==> config.mk <==
export PLATFORM = asap7
export DESIGN_NAME = vc_wrr_scheduler_flat
export DESIGN_NICKNAME = d
export VERILOG_FILES = /design/src/rtl/vc_wrr_scheduler_if.sv /design/src/rtl/vc_wrr_scheduler.sv /design/src/flat_wrapper.sv
export SDC_FILE = /design/constraint.sdc
export NUM_CORES = 1
export LEC_CHECK = 0
export BUFFER_PORTS_ARGS = -buffer_cell BUFx2_ASAP7_75t_R
export CAP_MARGIN = 15
export CORE_ASPECT_RATIO = 0.5
export CORE_MARGIN = 3
export CORE_UTILIZATION = 38
export CORNER = WC
export CTS_CLUSTER_SIZE = 16
export DETAILED_ROUTE_END_ITERATION = 7
export PLACE_DENSITY = 0.72
export SETUP_SLACK_MARGIN = 30.0
export SYNTH_ARGS = -nofsm -noshare
export SYNTH_HDL_FRONTEND = slang
export SYNTH_SLANG_ARGS = --single-unit
==> constraint.sdc <==
# times in ps, capacitances in fF
create_clock -name clk -period 1010 [get_ports clk]
set_clock_uncertainty 5 [all_clocks]
set_input_delay 202 -clock clk [delete_from_list [all_inputs] [get_ports clk]]
set_output_delay 202 -clock clk [all_outputs]
set_load 1 [all_outputs]
==> src/rtl/vc_wrr_scheduler_if.sv <==
// vc_wrr_scheduler_if: VC-FIFO read side, D-FIFO write side and scheduler status
interface vc_wrr_scheduler_if #(
    parameter int DW = 6,
    parameter int WW = 4
);
    logic          init;
    logic [WW-1:0] weight_vc0;
    logic [WW-1:0] weight_vc1;
    logic          vc0_empty;
    logic          vc1_empty;
    logic          vc0_valid;
    logic          vc1_valid;
    logic [DW-1:0] vc0_data;
    logic [DW-1:0] vc1_data;
    logic          pause_d0;
    logic          pause_d1;
    logic          pop_vc0;
    logic          pop_vc1;
    logic          push_d0;
    logic          push_d1;
    logic [DW-1:0] data_out_d0;
    logic [DW-1:0] data_out_d1;
    logic [1:0]    grant;
    logic          sched_err;

    modport master (
        output init, weight_vc0, weight_vc1, vc0_empty, vc1_empty, vc0_valid, vc1_valid,
               vc0_data, vc1_data, pause_d0, pause_d1,
        input  pop_vc0, pop_vc1, push_d0, push_d1, data_out_d0, data_out_d1, grant, sched_err
    );

    modport slave (
        input  init, weight_vc0, weight_vc1, vc0_empty, vc1_empty, vc0_valid, vc1_valid,
               vc0_data, vc1_data, pause_d0, pause_d1,
        output pop_vc0, pop_vc1, push_d0, push_d1, data_out_d0, data_out_d1, grant, sched_err
    );
endinterface

==> src/rtl/vc_wrr_scheduler.sv <==
// vc_wrr_scheduler: work-conserving weighted round-robin drain of VC0/VC1 into D0/D1
module vc_wrr_scheduler #(
    parameter int DW = 6,
    parameter int WW = 4
) (
    input logic              clk,
    input logic              reset,
    vc_wrr_scheduler_if.slave bus
);
    typedef enum logic [1:0] {IDLE = 2'b00, VC0 = 2'b01, VC1 = 2'b10} state_t;

    state_t        state, state_n;
    logic [WW-1:0] cred, cred_n, w0, w1;
    logic          pop0, pop1, pop0_q, pop1_q;
    logic          ok, sel;
    logic [DW-1:0] word;

    assign ok          = !bus.pause_d0 && !bus.pause_d1;
    assign bus.pop_vc0 = pop0 && !reset;
    assign bus.pop_vc1 = pop1 && !reset;
    assign bus.grant   = state;
    assign sel         = bus.vc0_valid || bus.vc1_valid;
    assign word        = bus.vc0_valid ? bus.vc0_data : bus.vc1_data;

    // next owner, credit reload/decrement and pop generation
    always_comb begin
        state_n = state;
        cred_n  = cred;
        pop0    = 1'b0;
        pop1    = 1'b0;
        case (state)
            IDLE: begin
                if (!bus.vc0_empty) begin
                    state_n = VC0;
                    cred_n  = w0;
                end else if (!bus.vc1_empty) begin
                    state_n = VC1;
                    cred_n  = w1;
                end
            end
            VC0: begin
                if (!ok) begin
                    state_n = state;
                end else if (bus.vc0_empty) begin
                    state_n = bus.vc1_empty ? IDLE : VC1;
                    cred_n  = bus.vc1_empty ? cred : w1;
                end else begin
                    pop0 = 1'b1;
                    if (cred == WW'(1)) begin
                        state_n = bus.vc1_empty ? VC0 : VC1;
                        cred_n  = bus.vc1_empty ? w0 : w1;
                    end else begin
                        cred_n = cred - WW'(1);
                    end
                end
            end
            VC1: begin
                if (!ok) begin
                    state_n = state;
                end else if (bus.vc1_empty) begin
                    state_n = bus.vc0_empty ? IDLE : VC0;
                    cred_n  = bus.vc0_empty ? cred : w0;
                end else begin
                    pop1 = 1'b1;
                    if (cred == WW'(1)) begin
                        state_n = bus.vc0_empty ? VC1 : VC0;
                        cred_n  = bus.vc0_empty ? w1 : w0;
                    end else begin
                        cred_n = cred - WW'(1);
                    end
                end
            end
            default: state_n = IDLE;
        endcase
    end

    // owner state, credit and weights; a zero weight is stored as 1 so every VC keeps a turn
    always_ff @(posedge clk) begin
        if (reset) begin
            state <= IDLE;
            cred  <= '0;
            w0    <= WW'(1);
            w1    <= WW'(1);
        end else begin
            state <= state_n;
            cred  <= cred_n;
            if (bus.init) begin
                w0 <= (bus.weight_vc0 == '0) ? WW'(1) : bus.weight_vc0;
                w1 <= (bus.weight_vc1 == '0) ? WW'(1) : bus.weight_vc1;
            end
        end
    end

    // route returned word by bit 4 and flag valids that no pop asked for
    always_ff @(posedge clk) begin
        if (reset) begin
            bus.push_d0     <= 1'b0;
            bus.push_d1     <= 1'b0;
            bus.data_out_d0 <= '0;
            bus.data_out_d1 <= '0;
            bus.sched_err   <= 1'b0;
            pop0_q          <= 1'b0;
            pop1_q          <= 1'b0;
        end else begin
            bus.push_d0     <= sel && !word[4];
            bus.push_d1     <= sel && word[4];
            bus.data_out_d0 <= (sel && !word[4]) ? word : '0;
            bus.data_out_d1 <= (sel && word[4]) ? word : '0;
            pop0_q          <= bus.pop_vc0;
            pop1_q          <= bus.pop_vc1;
            bus.sched_err   <= bus.sched_err || (bus.vc0_valid && bus.vc1_valid) ||
                               (bus.vc0_valid && !pop0_q) || (bus.vc1_valid && !pop1_q);
        end
    end
endmodule

==> src/flat_wrapper.sv <==
// flat-port wrapper written by rule: the top's interface ports become plain ports
module vc_wrr_scheduler_flat 
#(
    parameter int DW = 6,
    parameter int WW = 4
)
  (clk, reset, bus_init, bus_weight_vc0, bus_weight_vc1, bus_vc0_empty, bus_vc1_empty, bus_vc0_valid, bus_vc1_valid, bus_vc0_data, bus_vc1_data, bus_pause_d0, bus_pause_d1, bus_pop_vc0, bus_pop_vc1, bus_push_d0, bus_push_d1, bus_data_out_d0, bus_data_out_d1, bus_grant, bus_sched_err);
  vc_wrr_scheduler_if #(.DW(DW), .WW(WW)) bus_i ();
  input logic clk;
  input logic reset;
  input wire logic [$bits(bus_i.init)-1:0] bus_init;
  input wire logic [$bits(bus_i.weight_vc0)-1:0] bus_weight_vc0;
  input wire logic [$bits(bus_i.weight_vc1)-1:0] bus_weight_vc1;
  input wire logic [$bits(bus_i.vc0_empty)-1:0] bus_vc0_empty;
  input wire logic [$bits(bus_i.vc1_empty)-1:0] bus_vc1_empty;
  input wire logic [$bits(bus_i.vc0_valid)-1:0] bus_vc0_valid;
  input wire logic [$bits(bus_i.vc1_valid)-1:0] bus_vc1_valid;
  input wire logic [$bits(bus_i.vc0_data)-1:0] bus_vc0_data;
  input wire logic [$bits(bus_i.vc1_data)-1:0] bus_vc1_data;
  input wire logic [$bits(bus_i.pause_d0)-1:0] bus_pause_d0;
  input wire logic [$bits(bus_i.pause_d1)-1:0] bus_pause_d1;
  output wire logic [$bits(bus_i.pop_vc0)-1:0] bus_pop_vc0;
  output wire logic [$bits(bus_i.pop_vc1)-1:0] bus_pop_vc1;
  output wire logic [$bits(bus_i.push_d0)-1:0] bus_push_d0;
  output wire logic [$bits(bus_i.push_d1)-1:0] bus_push_d1;
  output wire logic [$bits(bus_i.data_out_d0)-1:0] bus_data_out_d0;
  output wire logic [$bits(bus_i.data_out_d1)-1:0] bus_data_out_d1;
  output wire logic [$bits(bus_i.grant)-1:0] bus_grant;
  output wire logic [$bits(bus_i.sched_err)-1:0] bus_sched_err;
  assign bus_i.init = bus_init;
  assign bus_i.weight_vc0 = bus_weight_vc0;
  assign bus_i.weight_vc1 = bus_weight_vc1;
  assign bus_i.vc0_empty = bus_vc0_empty;
  assign bus_i.vc1_empty = bus_vc1_empty;
  assign bus_i.vc0_valid = bus_vc0_valid;
  assign bus_i.vc1_valid = bus_vc1_valid;
  assign bus_i.vc0_data = bus_vc0_data;
  assign bus_i.vc1_data = bus_vc1_data;
  assign bus_i.pause_d0 = bus_pause_d0;
  assign bus_i.pause_d1 = bus_pause_d1;
  assign bus_pop_vc0 = bus_i.pop_vc0;
  assign bus_pop_vc1 = bus_i.pop_vc1;
  assign bus_push_d0 = bus_i.push_d0;
  assign bus_push_d1 = bus_i.push_d1;
  assign bus_data_out_d0 = bus_i.data_out_d0;
  assign bus_data_out_d1 = bus_i.data_out_d1;
  assign bus_grant = bus_i.grant;
  assign bus_sched_err = bus_i.sched_err;
  vc_wrr_scheduler #(.DW(DW), .WW(WW)) u_core (.clk(clk), .reset(reset), .bus(bus_i));
endmodule
-- After elaboration in Yosys (flattened, before gate mapping)
Cells that the tools add are included.
- ROM bits: 0
- logic and storage cells: 83
- memories: 0
- memory bits (writable): 0
- flip-flop bits (word level): 31
- output and inout bits: 19
- latch bits: 0
- bits of input ports: 29
- $mul: 0
- mux-type cells: 34
- $add $sub $neg: 1
- div/mod/pow operators: 0
- bitwise logic cells: 2
- reductions and logical operators: 26
- eq/ne operators: 9
- shifts and indexed selects: 0
- magnitude comparators: 0
- operators with widths (cell ; count):
    two-way mux 4 bit ; 13
    two-way mux 2 bit ; 11
    case mux 4 bit (3 select lines) ; 1
    logical AND 1 bit ; 8
    logical NOT 4 bit ; 2
    two-way mux 1 bit ; 7
    logical NOT 1 bit ; 6
    two-way mux 6 bit ; 1
    inequality test 3 x 2 -> 1 bit (second input constant) ; 2
    inequality test 3 bit (second input constant) ; 2
    case mux 2 bit (3 select lines) ; 1
    AND reduction 5 bit ; 1
    equality test 4 x 1 -> 1 bit (second input constant) ; 1
    logical OR 1 bit ; 4
    inequality test 2 x 1 -> 1 bit (second input constant) ; 2
    AND reduction 4 bit ; 1
    OR reduction 2 bit ; 2
    subtractor 4 x 1 -> 4 bit (second input constant) ; 1
    nonzero test 3 bit ; 1
    equality test 2 x 1 -> 1 bit (second input constant) ; 1
    equality test 2 bit (second input constant) ; 1
    logical NOT 2 bit ; 1
    inverter 1 bit ; 2

-- Depth between registers and ports, before layout
Gate-level depths: netlist of the first run.
- depth in word-level cells: 5
- mapped depth: 7
- mapped depth without buffers: 5

-- Worst setup path after synthesis of the first run
OpenSTA, ideal clock, no wires.
- kind: input to output
- start point: in reset
- end point: out bus_pop_vc1
- buffers on the path: 1
- cell stages on the path: 3
- path slack: 456.5 ps
- required time: 803.0 ps
- arrival: 346.5 ps
- cell sequence: BUFx2 -> OR3x1 -> NOR2x1
- word-level cells in the longest chain between the ends: 2
- RTL lines (item ; RTL line ; RTL):
    from (decl) ; flat_wrapper.sv:10 ; input logic reset;
    logical NOT 1 bit ; vc_wrr_scheduler.sv:20 ; assign bus.pop_vc1 = pop1 && !reset;
    logical AND 1 bit ; vc_wrr_scheduler.sv:20 ;
    to (decl) ; flat_wrapper.sv:23 ; output wire logic [$bits(bus_i.pop_vc1)-1:0] bus_pop_vc1;
Every way passes these cells.

-- Final worst setup path of the first run
- start point: in bus_vc1_empty
- end point: out bus_pop_vc1
- word-level cells in the longest chain between the ends: 4
- RTL lines (item ; RTL line ; RTL):
    from (decl) ; flat_wrapper.sv:15 ; input wire logic [$bits(bus_i.vc1_empty)-1:0] bus_vc1_empty;
    two-way mux 1 bit ; vc_wrr_scheduler.sv:60 ; end else if (bus.vc1_empty) begin
    two-way mux 1 bit ; vc_wrr_scheduler.sv:58 ; if (!ok) begin
    two-way mux 1 bit ; vc_wrr_scheduler.sv:31 ; case (state)
    logical AND 1 bit ; vc_wrr_scheduler.sv:20 ;
Every way passes these cells.

==> results.txt, run 1 <==
----------------------------------------------------
[Status]
  Result of the run ... complete, no violations

[Yosys]
  Count of different cell masters after synthesis ... 32
  Synthesized instance count ... 227
  Share of synthesized registers carrying an async set or reset ... 0
  Adder-cell share of the synthesized area ... 0
  Total nets after synthesis ... between 200 and 300
  Count of state elements after synthesis ... 31
  Simple-Gate Fraction of Synth Area ... 0.279
  Yosys warnings ... 1
  Area fraction in compound gates after synthesis ... 0.236
  Combined area of all synthesized cells ... 27.4 um2
  Synth Area per Inst ... approximately 0.12 um2
  Sequential-to-total area share from yosys stat ... 0.329
  Primary FF master, synth ... DFFHQNx1_ASAP7_75t_R
  Top cell type's share of synthesized area ... 0.329
  Yosys top cell by area ... DFFHQNx1_ASAP7_75t_R
  Ranking of synthesized cells by area ... DFFHQNx1_ASAP7_75t_R 33%, NAND2x1_ASAP7_75t_R 6.7%, AND2x2_ASAP7_75t_R 5.4%
  Share of the synthesized netlist area taken by xor and xnor gates ... 0.0181
  Combinational family with the most area after synthesis ... simple AND/OR/NAND/NOR gates

[STA]
  Hold WS ... 93.9 ps
  Total negative setup slack ... 0 ps
  Final count of hold timing violations ... 0
  Final worst-path cycle share ... 0.592
  Measured slew at the worst slew-check pin ... 160 ps
  Unrepaired setup endpoints after global routing ... no
  Max-Slew Margin vs Limit ... 0.501
  Post-route worst setup slack ... 412 ps
  F_max ... 1.67 GHz
  Min cycle time layout ... between 500 and 600 ps
  Max-slew violation count ... 0
  Final count of negative-setup-slack endpoints ... 0

[Cells and area]
  Area added between synthesis and finish ... 11.8%
  Layout Cell Area excl Fill ... a little over 30 um2
  Share of final-layout standard cells stronger than drive strength 1 ... 0.418
  # nets final ... 290
  Finished Core Util ... 0.451
  Antenna Diode Count ... 0
  Final instance count without filler cells ... 303

[Setup path]
  Crit path largest cell delay ... about 70 ps
  Critical Setup Path Class ... input pin to output port
  Top cell by count, worst path ... BUFx2_ASAP7_75t_R
  Critical path's slowest cell ... BUFx2_ASAP7_75t_R
  CP cell instances ... BUFx2, OR3x1, NOR2x1, BUFx2
  Highest fanout seen on the critical path ... 20
  Required time of the critical path ... ~800 ps
  Dominant delay contributor by cell family on the critical path ... buffers and inverters
  Startpoint class of the critical path ... input pin
  Critical path data arrival time ... 391 ps
  Number of buffer and inverter instances along the worst setup path ... 2
  Category of the worst setup path capture point ... output port

[Clocking]
  Source-to-sink clock delay at the later pin of the worst-skew pair ... 79 ps
  Clock Pin Slew Worst Setup and Hold Paths ... 31 ps
  Number of buffers created by CTS ... 5
  Deepest level of the CTS H-tree ... 2
  Post CTS Setup Buffer Count ... 0
  CTS tree ... built
  Hold buffer count at CTS ... 0
  Cell chosen for the clock root ... BUFx4_ASAP7_75t_R
  Cts repair resizes ... 0
  Number of sinks driven by the clock tree ... 31
  Maximum buffer depth of the clock tree ... 2

[Detailed routing]
  Initial detailed-routing violation count ... 80
  Top sig layer ... M5
  Length of routed M3 wiring ... 214 um
  Number of detailed-routing iterations run before antenna repair ... 4
  Post-DR wirelength/cell ... approximately 1.9 um
  Number of remaining DRC errors ... 0
  Via Count ... 1906
  M4 WL post-DR ... roughly 87 um
  Length of routed wiring on M2 ... 229 um
  Via-per-instance ratio ... between 6 and 7
  Wirelength, routed ... 578 um
  Residual antenna-violating net count after detailed routing ... 0

[Die]
  Starting density of the core ... 0.404
  Number of ports placed on the die boundary ... 48
  Core region area ... just under 70 um2
  Height of the die ... 12.0 um
  Placement row count ... 21
  Width of the chip ... 18.0 um
  Die Area ... 216 um2

[Place]
  Half-perimeter wire length after placement ... about 480 um
  Placed insts ... 296
  Count of buffers inserted at the top-level ports ... 47
  Routability Congestion ... 0.505
  Instance area after placement ... between 20 and 30 um2
  Post-Place Setup Slack ... 414 ps

[Power]
  Portion of total power attributed to sequential cells ... 0.391
  Max VDD drop ... 0.00111 V
  Clock power frac ... 0.198
  Logic pwr share ... 0.410
  Static Leakage ... 351 nW
  Power density cells ... 3460 nW/um2
  Int Power ... between 0.07 and 0.08 mW
  Sw power ... ~0.035 mW
  Overall power ... 0.106 mW
  Sw Share ... 0.333

[GRT]
  Tot GR Track Use ... 0.0320
  Global-route wire length before repair ... between 800 and 900 um
  Pin count of the biggest net entering global routing ... 21
  Via count of the first global-routing pass ... ~1800
  Grt total ovfl ... 0

[Min path]
  Worst min path class ... flop to flop

[Run]
  Number of max-cap violations ... 0

----------------------------------------------------
-- metal layers --
metal,vias to the layer above,GRT usage
M6,0,0
M7,-,0
M3,118,0.0491
M4,25,0.0241
M5,0,0.0197
M2,957,0.0673
M1,806,-
-- path summary, 6_finish.rpt --
path,start,end,slack (ps),cells after the start
min reg2reg,u_core.w1[0]$_SDFFE_PP1P_,u_core.w1[0]$_SDFFE_PP1P_,94,2
max reg2reg,u_core.bus.grant[0]$_SDFFE_PP0P_,u_core.cred[3]$_SDFFE_PP0P_,614,5
min,u_core.w1[0]$_SDFFE_PP1P_,u_core.w1[0]$_SDFFE_PP1P_,94,2
max,bus_vc1_empty,bus_pop_vc1,412,4
-- layout by cell type, fill, tap and decap left out, types with 10 or more instances in the layout --
cell type	count
OA211x2_ASAP7_75t_R	11
OA21x2_ASAP7_75t_R	11
BUFx2_ASAP7_75t_R	47
NAND2x1_ASAP7_75t_R	21
NOR2x1_ASAP7_75t_R	17
AND2x2_ASAP7_75t_R	17
DFFHQNx1_ASAP7_75t_R	31
AO21x1_ASAP7_75t_R	17
OR3x1_ASAP7_75t_R	10
INVx1_ASAP7_75t_R	27
-- cell usage after synthesis (all sizes together), types with 2 or more instances --
master / count
INV: 31
AO21: 18
BUF: 20
AND4: 4
OR2: 2
NAND2: 21
XNOR2: 3
DFFHQN: 31
NOR3: 3
AND2: 17
AO32: 4
OA21: 11
AND3: 7
OA211: 11
AOI21: 8
OA31: 3
OR3: 10
NOR2: 17
-- tightest hold or removal path: stages (launching register included) --
cell and delay [ps]:
DFFHQNx1_ASAP7_75t_R 79, AO21x1_ASAP7_75t_R 31, NAND2x1_ASAP7_75t_R 11
-- cell type report --
cell class                 count  area (um2)
clock buffer                   7       0.831
multi-input combinational    144        14.6
inverter                      31        1.47
fill                         352        37.3
tie                            1      0.0437
tap                           42        1.22
sequential                    31        9.04
timing repair buffer          47        3.43
-- state kept, by name, indices dropped and copies added, names as in the netlist --
signal	flops
u_core.w0	4
u_core.bus.grant	2
u_core.pop0_q	1
u_core.bus.data_out_d1	6
u_core.pop1_q	1
u_core.bus.push_d0	1
u_core.w1	4
u_core.bus.sched_err	1
u_core.cred	4
u_core.bus.data_out_d0	6
u_core.bus.push_d1	1
-- cell families (layout without fill, tap and decap cells) --
| group | Yosys count | in the layout |
|---|---|---|
| compound gates | 58 | 58 |
| xor+xnor | 3 | 3 |
| other cells | 1 | 1 |
| flops | 31 | 31 |
| simple gates | 83 | 83 |
| buf+inv | 51 | 85 |
-- power by group through the flow --
stage / logic, mW / clock network (mW) / registers (mW)
floorplan: 0.0460 / 0 / 0.0392
global placement: 0.0431 / 0 / 0.0424
detailed placement: 0.0436 / 0 / 0.0425
CTS: 0.0437 / 0.0214 / 0.0415
global route: 0.0460 / 0.0223 / 0.0420
finish: 0.0436 / 0.0211 / 0.0416
(Power assumes the default switching activity.)
==> run 2: changes to the inputs <==
==> constraint.sdc (replaced) <==
# times in ps, capacitances in fF
create_clock -name clk -period 550 [get_ports clk]
set_clock_uncertainty 5 [all_clocks]
set_input_delay 110 -clock clk [delete_from_list [all_inputs] [get_ports clk]]
set_output_delay 110 -clock clk [all_outputs]
set_load 1 [all_outputs]
==> run 2 against run 1 <==
First-iteration DRC count down 24%. Critical path depth is the same. Total power up 84%.
==> results.txt, run 2 (synthesized netlist as in run 1, its figures left out) <==
----------------------------------------------------
[Status]
  Result of the run ... complete, no violations

[Detailed routing]
  Residual antenna-violating net count after detailed routing ... 0
  Wirelength, routed ... about 560 um
  Post-DR wirelength/cell ... 1.84 um
  Initial detailed-routing violation count ... 61
  Via Count ... 1918
  Via-per-instance ratio ... 6.31
  Number of remaining DRC errors ... 0
  Number of detailed-routing iterations run before antenna repair ... 4

[Setup path]
  Category of the worst setup path capture point ... output port
  Crit path largest cell delay ... 139 ps
  Critical Setup Path Class ... flop to output port
  Startpoint class of the critical path ... flop
  Critical path's slowest cell ... DFFHQNx1_ASAP7_75t_R
  Dominant delay contributor by cell family on the critical path ... flip-flops
  CP cell instances ... INVx2, OR3x1, NOR2x1, BUFx2
  Highest fanout seen on the critical path ... 11
  Number of buffer and inverter instances along the worst setup path ... 2
  Required time of the critical path ... about 440 ps
  Critical path data arrival time ... around 380 ps

[STA]
  Max-slew violation count ... 0
  Unrepaired setup endpoints after global routing ... no
  Max-Slew Margin vs Limit ... 0.496
  Min cycle time layout ... about 490 ps
  F_max ... between 2 and 2.5 GHz
  Total negative setup slack ... 0 ps
  Final worst-path cycle share ... 0.898
  Final count of negative-setup-slack endpoints ... 0
  Measured slew at the worst slew-check pin ... about 160 ps
  Post-route worst setup slack ... 56.0 ps
  Final count of hold timing violations ... 0
  Hold WS ... between 60 and 70 ps

[Power]
  Clock power frac ... 0.206
  Portion of total power attributed to sequential cells ... 0.388
  Int Power ... 0.130 mW
  Overall power ... roughly 0.20 mW
  Static Leakage ... 352 nW
  Logic pwr share ... 0.405
  Sw Share ... 0.335
  Max VDD drop ... roughly 0.0019 V
  Power density cells ... 6370 nW/um2
  Sw power ... roughly 0.066 mW

[Clocking]
  Number of buffers created by CTS ... 5
  Post CTS Setup Buffer Count ... 0
  Cell chosen for the clock root ... BUFx4_ASAP7_75t_R
  Number of sinks driven by the clock tree ... 31
  Maximum buffer depth of the clock tree ... 2
  Hold buffer count at CTS ... 0
  CTS tree ... built
  Cts repair resizes ... 0
  Deepest level of the CTS H-tree ... 2
  Source-to-sink clock delay at the later pin of the worst-skew pair ... 79 ps
  Clock Pin Slew Worst Setup and Hold Paths ... 31 ps

[Run]
  Number of max-cap violations ... 0

[Die]
  Width of the chip ... between 15 and 20 um
  Starting density of the core ... 0.404
  Die Area ... 216 um2
  Placement row count ... 21
  Number of ports placed on the die boundary ... 48
  Core region area ... 68.0 um2
  Height of the die ... 12.0 um

[Place]
  Half-perimeter wire length after placement ... 463 um
  Routability Congestion ... 0.505
  Post-Place Setup Slack ... 112 ps
  Count of buffers inserted at the top-level ports ... 47

[GRT]
  Grt total ovfl ... 0
  Global-route wire length before repair ... 848 um
  Via count of the first global-routing pass ... 1735
  Pin count of the biggest net entering global routing ... 21
  Tot GR Track Use ... 0.0309

[Cells and area]
  Most frequent standard cell in the layout excluding fill and tap cells ... BUFx2_ASAP7_75t_R
  Number of fill cells ... 368
  Share of final-layout standard cells stronger than drive strength 1 ... 0.420
  Most frequent cells in the layout ... 47 x BUFx2_ASAP7_75t_R, 31 x DFFHQNx1_ASAP7_75t_R, 27 x INVx1_ASAP7_75t_R
  Antenna Diode Count ... 0
  Area added between synthesis and finish ... 12.1%
  Largest registers ... u_core.bus.data_out_d0 x6, u_core.bus.data_out_d1 x6
  # nets final ... 290

[Min path]
  Worst min path class ... input pin to flop

----------------------------------------------------
run 2: cell count changes in the layout (fill, tap and decap cells not counted):
cell               before  now
INVx3_ASAP7_75t_R       0    1
run 2: area by class of cell:
class                           instances  area (um2)  share of cell area
Tie cell                                1      0.0437             0.00142
Tap cell                               42        1.22              0.0398
Clock buffer                            7       0.831              0.0270
Inverter                               31        1.47              0.0479
Timing Repair Buffer                   47        3.43               0.111
Clock inverter                          1      0.0729             0.00237
Sequential cell                        31        9.04               0.294
Multi-Input combinational cell        144        14.6               0.476
run 2: worst paths after layout:
kind | slack (ps) | from | depth (start not counted) | to
max | 56 | u_core.bus.grant[0]$_SDFFE_PP0P_ | 4 | bus_pop_vc1
min | 65 | bus_vc1_data[0] | 3 | u_core.bus.data_out_d0[0]$_SDFF_PP0_
max reg2reg | 160 | u_core.bus.grant[0]$_SDFFE_PP0P_ | 5 | u_core.cred[3]$_SDFFE_PP0P_
min reg2reg | 92 | u_core.w1[0]$_SDFFE_PP1P_ | 2 | u_core.w1[0]$_SDFFE_PP1P_
run 2: layer usage:
metal | share of wire | wire [um] | vias up | track usage
M7 | 0 | 0 | - | 0
M4 | 0.17 | 93 | 26 | 0.0247
M6 | 0 | 0 | 0 | 0
M3 | 0.35 | 195 | 129 | 0.0425
M5 | 0.11 | 59 | 0 | 0.0239
M1 | - | - | 807 | -
M2 | 0.38 | 211 | 956 | 0.0651
run 2: power groups by stage:
stage / combinational [mW] / sequential, mW / clock, mW
floorplan: 0.0843 / 0.0719 / 0
global placement: 0.0791 / 0.0777 / 0
detailed placement: 0.0796 / 0.0779 / 0
CTS: 0.0797 / 0.0761 / 0.0417
global route: 0.0834 / 0.0770 / 0.0438
finish: 0.0794 / 0.0761 / 0.0404
run 2: worst register-to-register path, stage delays in order (launching register included):
cell and delay [ps]:
DFFHQNx1_ASAP7_75t_R 139, INVx2_ASAP7_75t_R 42, AND2x2_ASAP7_75t_R 51, OA211x2_ASAP7_75t_R 62, OA211x2_ASAP7_75t_R 51, OA31x2_ASAP7_75t_R 37
run 2: through the flow:
stage               cell area (um2)  cells   util
floorplan                      27.4    227      -
global placement               29.8    296  0.439
detailed placement             29.8    296  0.439
CTS                            30.7    304  0.452
global route                   30.7    304  0.452
finish                         30.7    304  0.452
